$ cat src/rtl/divider_pkg.sv
// Shared definitions for the sequential restoring divider.
//   state_t : FSM state encoding (IDLE, CALC, DONE)
//   DIV_N   : default divisor width; dividend and quotient are 2*DIV_N bits
package divider_pkg;

    localparam int DIV_N = 4;

    typedef enum logic [1:0] {
        IDLE = 2'd0,
        CALC = 2'd1,
        DONE = 2'd2
    } state_t;

endpackage : divider_pkg

$ cat src/rtl/div_step.sv
// One combinational restoring-division step.
// Ports:
//   part_rem [N:0]   - partial remainder from the previous step
//   next_bit         - next dividend bit (MSB first)
//   divisor  [N-1:0] - captured divisor
//   next_rem [N:0]   - partial remainder after this step
//   q_bit            - quotient bit produced by this step
module div_step
    import divider_pkg::*;
#(
    parameter int N = DIV_N
) (
    input  logic [N:0]   part_rem,
    input  logic         next_bit,
    input  logic [N-1:0] divisor,
    output logic [N:0]   next_rem,
    output logic         q_bit
);

    logic [N:0]   shifted;
    logic [N+1:0] diff;
    logic         unused_msb;

    // The partial remainder is always below the divisor, so its top bit is
    // zero on entry and the shift can drop it. With a zero divisor the bits
    // shifted out are discarded, leaving the low dividend bits as remainder.
    assign shifted    = {part_rem[N-1:0], next_bit};
    assign unused_msb = part_rem[N];

    // One extra bit on the difference acts as the sign of the trial subtraction.
    assign diff     = {1'b0, shifted} - {2'b00, divisor};
    assign q_bit    = ~diff[N+1];
    assign next_rem = q_bit ? diff[N:0] : shifted;

endmodule : div_step

$ cat src/rtl/seq_divider.sv
// Sequential unsigned restoring divider: 2*N-bit dividend by N-bit divisor,
// one quotient bit per clock, MSB first.
// Ports:
//   clk, rst            - clock, synchronous active-high reset
//   start               - accepted in IDLE; captures dividend and divisor
//   dividend [2N-1:0]   - unsigned dividend
//   divisor  [N-1:0]    - unsigned divisor
//   quotient [2N-1:0]   - result, held until the next accepted start
//   remainder[N-1:0]    - result, held until the next accepted start
//   busy                - high in CALC and DONE
//   done                - one-cycle result-valid pulse (DONE state)
//   div_by_zero         - set with done when a zero divisor was captured
// Configuration macro: DIV_BY_ZERO_CHECK_EN -- when defined, a zero divisor
// finishes after one CALC cycle with quotient all ones and remainder zero;
// otherwise div_by_zero is tied low and the full step sequence runs.
module seq_divider
    import divider_pkg::*;
#(
    parameter int N = DIV_N
) (
    input  logic           clk,
    input  logic           rst,
    input  logic           start,
    input  logic [2*N-1:0] dividend,
    input  logic [N-1:0]   divisor,
    output logic [2*N-1:0] quotient,
    output logic [N-1:0]   remainder,
    output logic           busy,
    output logic           done,
    output logic           div_by_zero
);

    localparam int             STEPS = 2 * N;
    localparam int             CNT_W = $clog2(STEPS);
    localparam logic [CNT_W-1:0] LAST = CNT_W'(STEPS - 1);

    state_t             state;
    logic [CNT_W-1:0]   cnt;
    logic [2*N-1:0]     work;    // dividend bits shift out the top, quotient bits in the bottom
    logic [N-1:0]       dvs;
    logic [N:0]         prem;
    logic [N:0]         next_rem;
    logic               q_bit;
    logic               dbz_hit;

    div_step #(.N(N)) u_step (
        .part_rem (prem),
        .next_bit (work[2*N-1]),
        .divisor  (dvs),
        .next_rem (next_rem),
        .q_bit    (q_bit)
    );

`ifdef DIV_BY_ZERO_CHECK_EN
    logic dbz_q;
    assign dbz_hit     = (dvs == '0);
    assign div_by_zero = dbz_q;
`else
    assign dbz_hit     = 1'b0;
    assign div_by_zero = 1'b0;
`endif

    // NOTE: all state lives in this one clocked block and uses non-blocking
    // assignments so every register samples pre-edge values, as hardware does.
    always_ff @(posedge clk) begin
        if (rst) begin
            state     <= IDLE;
            cnt       <= '0;
            work      <= '0;
            dvs       <= '0;
            prem      <= '0;
            quotient  <= '0;
            remainder <= '0;
            busy      <= 1'b0;
            done      <= 1'b0;
`ifdef DIV_BY_ZERO_CHECK_EN
            dbz_q     <= 1'b0;
`endif
        end else begin
            done <= 1'b0;
            case (state)
                IDLE: begin
                    if (start) begin
                        state <= CALC;
                        busy  <= 1'b1;
                        work  <= dividend;
                        dvs   <= divisor;
                        prem  <= '0;
                        cnt   <= '0;
                    end
                end
                CALC: begin
                    if (dbz_hit) begin
                        state     <= DONE;
                        done      <= 1'b1;
                        quotient  <= '1;
                        remainder <= '0;
`ifdef DIV_BY_ZERO_CHECK_EN
                        dbz_q     <= 1'b1;
`endif
                    end else begin
                        work <= {work[2*N-2:0], q_bit};
                        prem <= next_rem;
                        cnt  <= cnt + 1'b1;
                        if (cnt == LAST) begin
                            state     <= DONE;
                            done      <= 1'b1;
                            quotient  <= {work[2*N-2:0], q_bit};
                            remainder <= next_rem[N-1:0];
`ifdef DIV_BY_ZERO_CHECK_EN
                            dbz_q     <= 1'b0;
`endif
                        end
                    end
                end
                DONE: begin
                    state <= IDLE;
                    busy  <= 1'b0;
                end
                default: begin
                    state <= IDLE;
                    busy  <= 1'b0;
                end
            endcase
        end
    end

endmodule : seq_divider

$ cat config.mk
export PLATFORM = asap7
export DESIGN_NAME = seq_divider
export DESIGN_NICKNAME = d
export VERILOG_FILES = /design/src/rtl/divider_pkg.sv /design/src/rtl/div_step.sv /design/src/rtl/seq_divider.sv
export SDC_FILE = /design/constraint.sdc
export NUM_CORES = 1
export LEC_CHECK = 0
export BUFFER_PORTS_ARGS = -buffer_cell BUFx2_ASAP7_75t_R
export CAP_MARGIN = 10
export CORE_MARGIN = 1
export CORE_UTILIZATION = 30
export CORNER = BC
export DETAILED_ROUTE_END_ITERATION = 8
export PLACE_DENSITY = 0.57
export RECOVER_POWER = 50
export SYNTH_ARGS = -nofsm -noshare
export SYNTH_HDL_FRONTEND = slang
export SYNTH_SLANG_ARGS = --single-unit
$ cat constraint.sdc
# times in ps, capacitances in fF
create_clock -name clk -period 260 [get_ports clk]
set_clock_uncertainty 20 [all_clocks]
set_input_delay 13 -clock clk [delete_from_list [all_inputs] [get_ports clk]]
set_output_delay 13 -clock clk [all_outputs]
set_load 2 [all_outputs]
$ cat asap7_excerpts/config.mk
# Excerpt of asap7/config.mk
# A value set with ?= is a default, which the design's own settings replace.
export DONT_USE_CELLS          = *x1p*_ASAP7* *xp*_ASAP7*
export DONT_USE_CELLS          += SDF* ICG*
export PLACE_DENSITY ?= 0.60
export MIN_ROUTING_LAYER       ?= M2
export MIN_CLK_ROUTING_LAYER   ?= M4
export MAX_ROUTING_LAYER       ?= M7
$ cat asap7_excerpts/tech.lef
# Excerpt of asap7/lef/asap7_tech_1x_201209.lef
LAYER M1
  TYPE ROUTING ;
  DIRECTION VERTICAL ;
  PITCH 0.036 ;
  WIDTH 0.018 ;
END M1
LAYER M2
  TYPE ROUTING ;
  DIRECTION HORIZONTAL ;
  WIDTH 0.018 ;
  PITCH 0.045 0.036 ;
END M2
LAYER M3
  TYPE ROUTING ;
  DIRECTION VERTICAL ;
  PITCH 0.036 ;
  WIDTH 0.018 ;
END M3
LAYER M4
  TYPE ROUTING ;
  DIRECTION HORIZONTAL ;
  PITCH 0.048 ;
  WIDTH 0.024 ;
END M4
LAYER M5
  TYPE ROUTING ;
  DIRECTION VERTICAL ;
  PITCH 0.048 ;
  WIDTH 0.024 ;
END M5
LAYER M6
  TYPE ROUTING ;
  DIRECTION HORIZONTAL ;
  PITCH 0.064 ;
  WIDTH 0.032 ;
END M6
LAYER M7
  TYPE ROUTING ;
  DIRECTION VERTICAL ;
  PITCH 0.064 ;
  WIDTH 0.032 ;
  TYPE ROUTING ;
  DIRECTION VERTICAL ;
END M7
# Excerpt of asap7/lef/asap7sc7p5t_28_R_1x_220121a.lef
SITE asap7sc7p5t
  CLASS CORE ;
  SIZE 0.054 BY 0.270 ;
END asap7sc7p5t
$ cat asap7_excerpts/setRC.tcl
# Excerpt of asap7/setRC.tcl
# kohm/um and fF/um, for estimates until the routed wires are extracted.
set_layer_rc -layer M2 -resistance 4.62311E-02 -capacitance 1.84542E-01
set_layer_rc -layer M3 -resistance 3.63251E-02 -capacitance 1.53955E-01
set_layer_rc -layer M4 -resistance 2.03083E-02 -capacitance 1.89434E-01
set_layer_rc -layer M5 -resistance 1.93005E-02 -capacitance 1.71593E-01
set_layer_rc -layer M6 -resistance 1.18619E-02 -capacitance 1.76146E-01
set_layer_rc -layer M7 -resistance 1.25311E-02 -capacitance 1.47030E-01
set_wire_rc -signal -resistance 3.23151E-02 -capacitance 1.73323E-01
set_wire_rc -clock -resistance 5.13971E-02 -capacitance 1.44549E-01
$ cat asap7_excerpts/cells.lib
/* Excerpt of the cell library that the flow read, with its values unchanged. It holds, for a
   selection of cell families, the type with the most instances after synthesis of the first run. It
   also covers part of the worst setup path after synthesis of the first run. Delay tables are given
   for some arcs of that path. Of an arc's conditions, only those that set its delay on the path are
   kept. The other tables are samples, cut to their first index points. All files have the units and
   conditions of the first. Other cells, attributes and tables are omitted. */
/* asap7/lib/NLDM/asap7sc7p5t_INVBUF_RVT_FF_nldm_220122.lib.gz */
library (asap7sc7p5t_INVBUF_RVT_FF_nldm_211120) {
  delay_model : table_lookup;
  capacitive_load_unit (1,ff);
  leakage_power_unit : "1pW";
  time_unit : "1ps";
  voltage_unit : "1V";
  nom_temperature : 0;
  nom_voltage : 0.77;
  operating_conditions (PVT_0P77V_0C) {
    process : 1;
    temperature : 0;
    voltage : 0.77;
  }
  lu_table_template (delay_template_7x7_x1) {
    variable_1 : input_net_transition;
    variable_2 : total_output_net_capacitance;
  }
  cell (INVx1_ASAP7_75t_R) {
    area : 0.04374;
    leakage_power () {
      value : 32.6162;
    }
    pin (Y) {
      direction : output;
      function : "!A";
      max_capacitance : 46.08;
    }
    pin (A) {
      direction : input;
      capacitance : 0.683716;
    }
  }
  cell (INVx2_ASAP7_75t_R) {
    area : 0.05832;
    pin (Y) {
      direction : output;
      function : "!A";
      max_capacitance : 92.16;
      timing () {
        related_pin : "A";
        timing_sense : negative_unate;
        timing_type : combinational;
        cell_fall (delay_template_7x7_x1) {
          index_1 ("5, 10, 20, 40, 80, 160, 320");
          index_2 ("1.44, 2.88, 5.76, 11.52, 23.04, 46.08, 92.16");
          values ( \
            "4.47426, 6.20442, 9.5891, 16.3103, 29.6125, 56.3383, 109.688", \
            "5.5889, 7.70026, 11.1566, 17.8942, 31.1912, 57.9566, 111.218", \
            "7.02784, 9.84565, 14.151, 21.0103, 34.3626, 60.9401, 114.352", \
            "8.81972, 12.6278, 18.3764, 26.9845, 40.8532, 67.3162, 120.692", \
            "10.8972, 15.9492, 23.5895, 35.3561, 52.8341, 80.2448, 133.61", \
            "13.0908, 19.7824, 30.0078, 45.5245, 69.041, 104.484, 160.105", \
            "14.6247, 23.7224, 37.5652, 58.4144, 90.0868, 136.842, 207.862" \
          );
        }
      }
    }
    pin (A) {
      direction : input;
      capacitance : 1.32045;
    }
  }
}
/* asap7/lib/NLDM/asap7sc7p5t_OA_RVT_FF_nldm_211120.lib.gz */
library (asap7sc7p5t_OA_RVT_FF_nldm_211120) {
  lu_table_template (delay_template_7x7_x1) {
    variable_1 : input_net_transition;
    variable_2 : total_output_net_capacitance;
  }
  cell (OA211x2_ASAP7_75t_R) {
    area : 0.11664;
    leakage_power () {
      value : 109.87;
    }
    pin (Y) {
      direction : output;
      function : "(A1 * B * C) + (A2 * B * C)";
      max_capacitance : 92.16;
    }
    pin (A1) {
      direction : input;
      capacitance : 0.541166;
    }
    pin (A2) {
      direction : input;
      capacitance : 0.570419;
    }
    pin (B) {
      direction : input;
      capacitance : 0.437017;
    }
    pin (C) {
      direction : input;
      capacitance : 0.447261;
    }
  }
  cell (OA221x2_ASAP7_75t_R) {
    area : 0.23328;
    pin (Y) {
      direction : output;
      function : "(A1 * B1 * C) + (A1 * B2 * C) + (A2 * B1 * C) + (A2 * B2 * C)";
      max_capacitance : 92.16;
      timing () {
        related_pin : "A1";
        timing_sense : positive_unate;
        timing_type : combinational;
        when : "(!A2 * B1 * B2 * C)";
        cell_fall (delay_template_7x7_x1) {
          index_1 ("5, 10, 20, 40, 80, 160, 320");
          index_2 ("1.44, 2.88, 5.76, 11.52, 23.04, 46.08, 92.16");
          values ( \
            "26.4125, 29.2286, 33.7396, 41.3719, 55.2524, 82.258, 135.931", \
            "27.4398, 30.2446, 34.7595, 42.3926, 56.3062, 83.3225, 136.99", \
            "29.664, 32.4743, 36.9942, 44.6356, 58.5588, 85.5694, 139.231", \
            "34.3111, 37.153, 41.68, 49.3185, 63.2487, 90.2456, 143.899", \
            "41.6558, 44.6265, 49.2927, 57.0279, 71.0315, 98.1069, 151.767", \
            "54.0184, 57.1874, 62.0614, 69.9643, 84.1019, 111.196, 164.925", \
            "73.7243, 77.1869, 82.4126, 90.646, 105.003, 132.138, 185.897" \
          );
        }
      }
    }
    pin (A1) {
      direction : input;
      capacitance : 0.961795;
    }
    pin (A2) {
      direction : input;
      capacitance : 1.02501;
    }
    pin (B1) {
      direction : input;
      capacitance : 0.942725;
    }
    pin (B2) {
      direction : input;
      capacitance : 1.00898;
    }
    pin (C) {
      direction : input;
      capacitance : 0.985599;
    }
  }
}
/* asap7/lib/NLDM/asap7sc7p5t_SIMPLE_RVT_FF_nldm_211120.lib.gz */
library (asap7sc7p5t_SIMPLE_RVT_FF_nldm_250407) {
  power_lut_template (power_template_7x7) {
    variable_1 : input_transition_time;
    variable_2 : total_output_net_capacitance;
  }
  cell (NAND2x1_ASAP7_75t_R) {
    area : 0.08748;
    cell_leakage_power : 73.0228;
    leakage_power () {
      value : 73.0228;
    }
    pin (Y) {
      direction : output;
      function : "(!A) + (!B)";
      max_capacitance : 46.08;
      internal_power () {
        related_pin : "B";
        rise_power (power_template_7x7) {
          index_1 ("5, 10, 20");
          index_2 ("0.72, 1.44");
          values ( \
            "0.258992, 0.283162", \
            "0.236216, 0.257186", \
            "0.228164, 0.240709" \
          );
        }
      }
    }
    pin (A) {
      direction : input;
      capacitance : 1.07898;
    }
    pin (B) {
      direction : input;
      capacitance : 1.08055;
    }
  }
  cell (OR3x1_ASAP7_75t_R) {
    area : 0.08748;
    cell_leakage_power : 72.8067;
    leakage_power () {
      value : 72.8067;
    }
    pin (Y) {
      direction : output;
      function : "(A) + (B) + (C)";
      max_capacitance : 46.08;
    }
    pin (A) {
      direction : input;
      capacitance : 0.653695;
    }
    pin (B) {
      direction : input;
      capacitance : 0.613187;
    }
    pin (C) {
      direction : input;
      capacitance : 0.646268;
    }
  }
}
/* asap7/lib/NLDM/asap7sc7p5t_SEQ_RVT_FF_nldm_220123.lib */
library (asap7sc7p5t_SEQ_RVT_FF_nldm_220123) {
  power_lut_template (passive_power_template_7x1) {
    variable_1 : input_transition_time;
  }
  cell (DFFHQNx1_ASAP7_75t_R) {
    area : 0.2916;
    leakage_power () {
      value : 150.698;
    }
    pin (QN) {
      direction : output;
      function : "IQN";
      max_capacitance : 46.08;
    }
    pin (CLK) {
      direction : input;
      capacitance : 0.52201;
      internal_power () {
        when : "(!D * !QN)";
        fall_power (passive_power_template_7x1) {
          index_1 ("5, 10, 20");
          values ( \
            "0.729938, 0.724046, 0.718802" \
          );
        }
      }
    }
    pin (D) {
      direction : input;
      capacitance : 0.62135;
    }
    ff (IQN,IQNN) {
      clocked_on : "CLK";
      next_state : "!D";
    }
  }
}
# The excerpt's cells in the synthesized netlist of the first run
# cell_type count total_area_um2
set synth_cells_by_type {}
lappend synth_cells_by_type {DFFHQNx1 35 10.206}
lappend synth_cells_by_type {NAND2x1 27 2.362}
lappend synth_cells_by_type {INVx1 26 1.137}
lappend synth_cells_by_type {OA211x2 20 2.333}
lappend synth_cells_by_type {OR3x1 12 1.050}
lappend synth_cells_by_type {INVx2 2 0.117}
lappend synth_cells_by_type {OA221x2 1 0.233}
lappend synth_cells_by_type {{types not in the excerpt (30)} 79 9.215}
lappend synth_cells_by_type {total 202 26.652}

# Slew, load and delay along the worst setup path after synthesis of the first run
# No wires, ideal clock.
dict set report synth_launch {
  path_kind {reg2reg}
  launch_clock_arrival_ps 0.0
}
# cell_type arc edges input_slew_ps fanout load_fF cell_delay_ps
set synth_path_arcs {}
lappend synth_path_arcs {DFFHQNx1 {CLK -> QN} {rise -> rise} 0.0 4 4.41 45.8}
lappend synth_path_arcs {INVx2 {A -> Y} {rise -> fall} 34.4 7 4.45 14.8}
lappend synth_path_arcs {OA221x2 {A1 -> Y} {fall -> fall} 18.3 2 1.88 30.1}
lappend synth_path_arcs {AO211x2 {B -> Y} {fall -> fall} 11.2 1 1.33 18.1}
lappend synth_path_arcs {OAI22x1 {A2 -> Y} {fall -> rise} 7.5 5 3.77 16.3}
lappend synth_path_arcs {BUFx6f {A -> Y} {rise -> rise} 31.6 10 9.37 20.9}
lappend synth_path_arcs {OA222x2 {B1 -> Y} {rise -> rise} 13.4 1 2.23 28.2}
lappend synth_path_arcs {NOR2x2 {B -> Y} {rise -> fall} 14.2 1 0.62 6.6}
dict set report synth_path_end {
  arrival_ps 181.0
  t_required_ps 228.6
  slack_ps 47.6
}

==> impl_metrics.ini, run 1 <==
[run_status]
status = finished, final reports clean

[yosys]
synth_warnings = 1
synth_cell_types = 37
syn_inst = 202
synth_top_area_cell = DFFHQNx1
synth_compound_area_frac = 0.287
yosys-top-cells-area = DFFHQNx1, NAND2x1, OA211x2, AOI211x1, INVx1
synthArstFlopShare = 0
yosysMostFrequentCell = DFFHQNx1
synthXorXnorAreaFrac = 0.00602
synth_common_cells = DFFHQNx1, NAND2x1, INVx1, OA211x2, OR3x1
synth-seq-area-share = 0.383
yosys.area.top_type_share = 0.383
synthAdderAreaFrac = 0.00766
synth-simple-area-share = 0.216
syn_nets = 218
ys_dominant_reg_cell = DFFHQNx1
synth_comb_area_leader = compound AO/OA/AOI/OAI gates
synth-seq-cells = 35
synth_area_um2 = 26.7
avgSynthCellArea_um2 = 0.132

[floorplan]
rows = 34
start_util = 0.309
core-area_um2 = 86.3
die_area_um2 = 131
die_x_um = 11.4
dieHeight_um = 11.4
io_pins = 30

[power_and_ir_drop]
p_sw_w = 0.000135
power_density_nw_per_um2 = 15000
pwr-share-seq = 0.444
leakage_nw = 20.1
p_sw_frac = 0.266
combPwrFrac = 0.203
p_clk_frac = 0.353
intPower_w = 0.000372
ir_drop_mv = 5.83

[setup_path]
worstSetupPathType = flop to flop
arrival_ps = 249
cp-start-kind = flop
rrSetupSlack_ps = 25
required_ps = 274
endpoint_kind = flop
slowest_delay_ps = 53
cp_num_buf_inv = 2
rr_worst_depth = 7
critPathTopFamily = compound AO/OA/AOI/OAI gates
crit_slowest_cell = DFFHQNx1
cp_cell_sequence = INVx2, OA221x2, AO211x2, OAI22x1, BUFx3, AND3x1, OR3x2
crit_fanout = 9
rr_startpoint = prem[1]
r2r_end = remainder[2]

[timing]
hold_ws_ps = 4.34
slew_viol_final = 0
period_minus_slack_ps = 235
final.setup.worst_slack_ps = 24.7
hold_viol_final = 0
setup_violations = 0
max_freq_mhz = 4250
rsz0062_at_grt = false
fin_crit_sh = 0.905
worst_pin_slew_ps = 92.4
tns_ps = 0
relSlewSlack = 0.711

[detailed_routing]
dr.pass1.iters = 4
drc = 0
drtIter0Drc = 34
vias_per_cell = 5.86
wl_per_cell_um = 1.48
final_antenna_net_count = 0
routed_wl_um = 496
dr_total_vias = 1969

[placement]
placed_area_um2 = 29.9
portBuffers = 28
finalWeightedCongestion = 0.535
pre_cts_slack_ps = 23.8
dpl.hpwl_um = 353

[job]
cap_viol_max_count = 0

[cts]
tritoncts = done
insertion_delay_ps = 39
cts_resized = 0
cts_root_buffer = BUFx2
cts_max_level = 2
tritoncts.num_buffers = 5
clock-sinks = 35
path_clk_slew_ps = 25
cts_buffer_depth = 2
cts_setup_buffers = 0

[grt]
grt_pass1_vias = 1899
grt_max_degree = 23
grt_overflow = 0
grt_usage = 0.0490
grt_pass1_wl_um = 848

[cells_and_area]
final_nets = 283
diodes = 0
design_area_um2 = 33.8
syn_to_final_growth_pct = 27.0
drive_gt1_frac = 0.489

[hold_path]
whs_endpoint = busy
holdPathStages = 4
hold_class = primary input to flop
min_from = start
## flip-flops by register name (all words and copies together), names as in the netlist
name,cells
done,1
quotient,8
prem,4
state,2
dvs,4
remainder,4
cnt,3
work,8
busy,1
## metal layers
metal / global-route usage / wire length, um / share of wire / vias up
M1: - / - / - / 816
M3: 0.0881 / 217 / 0.44 / 96
M5: 0.0190 / 22 / 0.044 / 0
M6: 0 / 0 / 0 / 0
M4: 0.0162 / 33 / 0.067 / 23
M2: 0.118 / 223 / 0.45 / 1034
M7: 0 / 0 / 0 / -
## how the worst max path moves through the flow
stage | start | end | cells past startpoint
after global placement | prem[1] | remainder[2] | 7
final | prem[1] | remainder[2] | 7
after global routing | prem[1] | remainder[2] | 7
after detailed placement | prem[1] | remainder[2] | 7
after floorplan | prem[1] | work[0] | 7
after CTS | prem[1] | remainder[2] | 7
## through the flow
stage | util | std cells | power [W]
after floorplan | - | 202 | 0.000312
after global placement | 0.347 | 289 | 0.000321
after detailed placement | 0.347 | 289 | 0.000321
after CTS | 0.393 | 336 | 0.000510
after global routing | 0.392 | 336 | 0.000522
final | 0.392 | 336 | 0.000508
## area by class of cell
class                           count  area [um2]
Timing Repair Buffer               73        5.38
Inverter                           29        1.36
Tie cell                            1      0.0437
Tap cell                           68        1.98
Fill cell                         434        52.4
Sequential cell                    35        10.2
Multi-Input combinational cell    122        13.8
Clock buffer                        8        1.11
## cell families after synthesis
family,Yosys count
and+or+nand+nor,63
AOI/OAI and AO/OA,57
buffers and inverters,44
DFF,35
xor gates and xnor gates,1
adders and majority gates,1
other,1
## tightest hold or removal path: stages
cell     delay [ps]
BUFx2            10
BUFx2            15
AND2x2           16
OA211x2          21
## power by group through the flow
stage | combinational, W | clock, W | sequential (W)
after detailed placement | 0.0000874 | 0 | 0.000233
after global routing | 0.000108 | 0.000187 | 0.000226
after CTS | 0.000103 | 0.000182 | 0.000225
after floorplan | 0.0000820 | 0 | 0.000230
final | 0.000103 | 0.000179 | 0.000225
after global placement | 0.0000874 | 0 | 0.000233
## repair_timing
| action | in CTS | in global routing |
|---|---|---|
| endpoints found under the hold margin | 16 | 0 |
| hold buffers | 39 | 0 |
| setup endpoints to repair | 0 | 0 |
## cells in the final DEF, fill, tap and decap left out, drive strengths merged
master | netlist | routed
OA211 | 20 | 20
NAND2 | 28 | 28
FA | 1 | 1
OA221 | 1 | 1
INV | 29 | 29
DFFHQN | 35 | 35
XOR2 | 1 | 1
OA31 | 2 | 2
AO32 | 3 | 3
OA222 | 1 | 1
OR2 | 2 | 2
OR3 | 14 | 14
AND3 | 2 | 2
AOI21 | 2 | 2
AOI211 | 8 | 8
AO21 | 3 | 3
TIELO | 1 | 1
OA21 | 7 | 7
AND2 | 5 | 5
OR4 | 3 | 3
OAI21 | 5 | 5
BUF | 15 | 81
OAI22 | 1 | 1
AO221 | 2 | 2
AO211 | 1 | 1
AO31 | 1 | 1
AND4 | 1 | 1
NOR2 | 8 | 8
(Power assumes the default switching activity.)
==> inputs of run 2 (changes only) <==
--- a/config.mk
+++ b/config.mk
@@ -7,11 +7,13 @@
 export LEC_CHECK = 0
 export BUFFER_PORTS_ARGS = -buffer_cell BUFx2_ASAP7_75t_R
 export CAP_MARGIN = 10
+export CELL_PAD_IN_SITES_DETAIL_PLACEMENT = 0
+export CELL_PAD_IN_SITES_GLOBAL_PLACEMENT = 1
 export CORE_MARGIN = 1
 export CORE_UTILIZATION = 30
 export CORNER = BC
 export DETAILED_ROUTE_END_ITERATION = 8
-export PLACE_DENSITY = 0.57
+export PLACE_DENSITY = 0.66
 export RECOVER_POWER = 50
 export SYNTH_ARGS = -nofsm -noshare
 export SYNTH_HDL_FRONTEND = slang
==> impl_metrics.ini, run 2 (synthesis results as in run 1) <==
[run_status]
status = finished, final reports clean

[cts]
cts_resized = 0
path_clk_slew_ps = 27
tritoncts.num_buffers = 5
clock-sinks = 35
tritoncts = done
cts_buffer_depth = 2
cts_max_level = 2
cts_root_buffer = BUFx2
insertion_delay_ps = 40

[power_and_ir_drop]
p_sw_w = 0.000143
combPwrFrac = 0.185
p_clk_frac = 0.414
ir_drop_mv = 5.78
pwr-share-seq = 0.401
p_sw_frac = 0.254
leakage_nw = 20.5
intPower_w = 0.000420
power_density_nw_per_um2 = 16400

[floorplan]
io_pins = 30
rows = 34
core-area_um2 = 86.3
die_area_um2 = 131
start_util = 0.309
die_x_um = 11.4
dieHeight_um = 11.4

[setup_path]
crit_fanout = 14
arrival_ps = 252
required_ps = 281
rr_startpoint = prem[1]
cp-start-kind = flop
worstSetupPathType = flop to flop
rr_worst_depth = 8
endpoint_kind = flop
startpoint = prem[1]

[placement]
finalWeightedCongestion = 0.525
portBuffers = 28
dpl.hpwl_um = 356

[timing]
relSlewSlack = 0.714
slew_viol_final = 0
rsz0062_at_grt = false
tns_ps = 0
hold_viol_final = 0
fin_crit_sh = 0.889
period_minus_slack_ps = 231
setup_violations = 0
max_freq_mhz = 4320
worst_pin_slew_ps = 91.6

[job]
cap_viol_max_count = 0

[detailed_routing]
wl_m4_um = 32
dr.pass1.iters = 3
drtIter0Drc = 70
wl_m2_um = 228
wl_per_cell_um = 1.54
dr_total_vias = 1964
vias_per_cell = 5.83
routed_wl_um = 518
highest_layer = M5
final_antenna_net_count = 0
wl_m3_um = 235
drc = 0

[hold_path]
holdPathStages = 4
min_from = start
hold_class = primary input to flop

[cells_and_area]
diodes = 0
mostFrequentLayoutCells = BUFx2, DFFHQNx1, NAND2x1
largest_registers = quotient x8, work x8
drive_gt1_frac = 0.487
final_nets = 284
syn_to_final_growth_pct = 28.5
final_util = 0.397
layout_commonest_cell = BUFx2

[grt]
grt_pass1_vias = 1925
grt_pass1_wl_um = 854
grt_usage = 0.0498
grt_overflow = 0
grt_max_degree = 23
[run 2: area by class of cell]
class	instances	area (um2)
fill	428	52.0
multi-input combinational	122	13.7
sequential	35	10.2
timing repair buffer	74	5.48
tap	68	1.98
clock buffer	8	1.47
inverter	29	1.36
tie	1	0.0437
[run 2: power groups by stage]
stage | clock [W] | sequential [W] | combinational, W
4_1_cts | 0.000235 | 0.000226 | 0.000104
2_1_floorplan | 0 | 0.000230 | 0.0000820
3_3_place_gp | 0 | 0.000233 | 0.0000886
6_report | 0.000233 | 0.000226 | 0.000104
3_5_place_dp | 0 | 0.000233 | 0.0000887
5_1_grt | 0.000242 | 0.000226 | 0.000109
[run 2: worst max-delay path, cell delays in order (launching register included)]
cell and delay [ps]:
DFFHQNx1 54, INVx2 17, OA221x2 32, AO211x2 19
OAI22x1 8, BUFx3 26, OA222x2 32, NOR2x2 7
BUFx2 16
[run 2: layer usage]
layer,GRT usage,vias to the layer above
M1,-,818
M3,0.0913,75
M2,0.115,1045
M4,0.0168,26
M6,0,0
M7,0,-
M5,0.0218,0
[run 2: timing repair]
| action | in CTS | in global routing |
|---|---|---|
| hold endpoints to repair | 19 | 0 |
| hold buffers | 40 | 0 |
| setup buffers | 0 | 0 |
[run 2: path summary, 6_finish.rpt]
check                  to  slack, ps
setup reg to reg  work[0]         29
hold / removal       busy        0.7
setup / recovery  work[0]         29
hold reg to reg    cnt[2]         28
[run 2: per-stage QoR]
stage | area, um2 | total power, W | hold slack [ps] | std cells | setup slack, ps
2_1_floorplan | 26.7 | 0.000312 | 4.08 | 202 | 47.6
3_3_place_gp | 29.9 | 0.000322 | 15.7 | 289 | 32.9
3_5_place_dp | 29.9 | 0.000322 | 15.6 | 289 | 32.5
4_1_cts | 34.3 | 0.000565 | 0.441 | 337 | 30.4
5_1_grt | 34.2 | 0.000577 | 0.383 | 337 | 23.8
6_report | 34.2 | 0.000563 | 0.737 | 337 | 28.8
==> inputs of run 3 (changes only) <==
--- a/config.mk
+++ b/config.mk
@@ -10,10 +10,10 @@
 export CELL_PAD_IN_SITES_DETAIL_PLACEMENT = 0
 export CELL_PAD_IN_SITES_GLOBAL_PLACEMENT = 1
 export CORE_MARGIN = 1
-export CORE_UTILIZATION = 30
+export CORE_UTILIZATION = 25
 export CORNER = BC
 export DETAILED_ROUTE_END_ITERATION = 8
-export PLACE_DENSITY = 0.66
+export PLACE_DENSITY = 0.59
 export RECOVER_POWER = 50
 export SYNTH_ARGS = -nofsm -noshare
 export SYNTH_HDL_FRONTEND = slang
==> impl_metrics.ini, run 3 (synthesis results as in run 1) <==
[run_status]
status = finished, final reports clean

[power_and_ir_drop]
power_w = 0.000498
pwr-share-seq = 0.453
p_sw_w = 0.000138
p_sw_frac = 0.277
intPower_w = 0.000360
ir_drop_mv = 3.53
leakage_nw = 19.9
power_density_nw_per_um2 = 14700
combPwrFrac = 0.207
p_clk_frac = 0.340

[setup_path]
critPathTopFamily = compound AO/OA/AOI/OAI gates
endpoint_kind = flop
arrival_ps = 261
slowest_delay_ps = 53
crit_fanout = 12
cp_num_buf_inv = 2
crit_slowest_cell = DFFHQNx1
worstSetupPathType = flop to flop
cp_cell_sequence = INVx2, OA221x2, AO211x2, OAI22x1, OA222x2, NOR2x2, BUFx2
required_ps = 280
cp-start-kind = flop
rr_startpoint = prem[1]
rrSetupSlack_ps = 19
r2r_end = work[0]
rr_worst_depth = 7

[floorplan]
start_util = 0.260
die_area_um2 = 152
core-area_um2 = 102
io_pins = 30
dieHeight_um = 12.3
die_x_um = 12.3
rows = 37

[detailed_routing]
drc = 0
final_antenna_net_count = 0
wl_per_cell_um = 1.54
vias_per_cell = 5.76
drtIter0Drc = 63
routed_wl_um = 525
dr_total_vias = 1957
dr.pass1.iters = 3

[placement]
dpl.hpwl_um = 359
pre_cts_slack_ps = 20.6
finalWeightedCongestion = 0.533
portBuffers = 28

[timing]
tns_ps = 0
max_freq_mhz = 4150
setup_violations = 0
worst_pin_slew_ps = 96.3
period_minus_slack_ps = 241
hold_viol_final = 0
fin_crit_sh = 0.926
relSlewSlack = 0.699
final.setup.worst_slack_ps = 19.3
slew_viol_final = 0
rsz0062_at_grt = false

[grt]
grt_usage = 0.0443
grt_max_degree = 23
grt_overflow = 0
grt_pass1_vias = 1895
grt_pass1_wl_um = 868

[cts]
tritoncts = done
path_clk_slew_ps = 26
tritoncts.num_buffers = 5
clock-sinks = 35
cts_resized = 0
cts_max_level = 2
insertion_delay_ps = 39
cts_buffer_depth = 2
cts_root_buffer = BUFx2

[cells_and_area]
layout_commonest_cell = BUFx2
largest_registers = quotient x8, work x8
drive_gt1_frac = 0.485
final_nets = 281
num-fill-cells = 520
seqCellArea_um2 = 10.2
mostFrequentLayoutCells = BUFx2, DFFHQNx1, NAND2x1
diodes = 0
multi_input_area_um2 = 13.8
syn_to_final_growth_pct = 26.8

[hold_path]
hold_class = primary input to flop
min_from = rst
whs_endpoint = cnt[1]
holdPathStages = 4

[job]
cap_viol_max_count = 0
[run 3: worst max-delay path by stage]
| stage | start | to | slack, ps | cells after the start |
|---|---|---|---|---|
| after floorplan | prem[1] | work[0] | 48 | 7 |
| after global placement | prem[1] | remainder[1] | 22 | 7 |
| after detailed placement | prem[1] | remainder[1] | 21 | 7 |
| after CTS | prem[1] | work[0] | 22 | 7 |
| after global routing | prem[1] | remainder[1] | 13 | 7 |
| final | prem[1] | work[0] | 19 | 7 |
[run 3: metal layers]
layer,global-route usage,vias to the layer above,wire (um)
M7,0,-,0
M6,0,0,0
M5,0.0189,0,23
M4,0.0153,20,33
M3,0.0803,76,228
M2,0.104,1049,239
M1,-,812,-
[run 3: timing repair]
item                      in CTS  in global routing
hold endpoints to repair      16                  0
hold buffers                  38                  0
setup buffers                  0                  0
[run 3: cell type report]
cell class	instances	share of cell area
flip-flops and latches	35	0.302
clock buffers	8	0.0306
repair buffers	71	0.155
inverters	29	0.0401
multi-input cells	122	0.407
well taps	74	0.0638
tie cells	1	0.00129
[run 3: worst min-delay path, cell delays in order]
cell and delay (ps):
BUFx2 10, BUFx2 13, BUFx3 26, AOI21x1 9
[run 3: stage by stage]
| step | instance area (um2) | hold slack [ps] | cells | util |
|---|---|---|---|---|
| floorplan | 26.7 | 4.08 | 202 | - |
| global route | 33.8 | 1.74 | 340 | 0.330 |
| global placement | 30.0 | 15.6 | 294 | 0.293 |
| finish | 33.8 | 1.62 | 340 | 0.330 |
| CTS | 33.8 | 0.929 | 340 | 0.330 |
| detailed placement | 30.0 | 15.5 | 294 | 0.293 |
[run 3: power by group through the flow]
stage,Clock (W),Combinational [W],Sequential (W)
finish,0.000169,0.000103,0.000226
global route,0.000177,0.000108,0.000226
CTS,0.000172,0.000103,0.000226
detailed placement,0,0.0000882,0.000234
global placement,0,0.0000884,0.000234
floorplan,0,0.0000820,0.000230
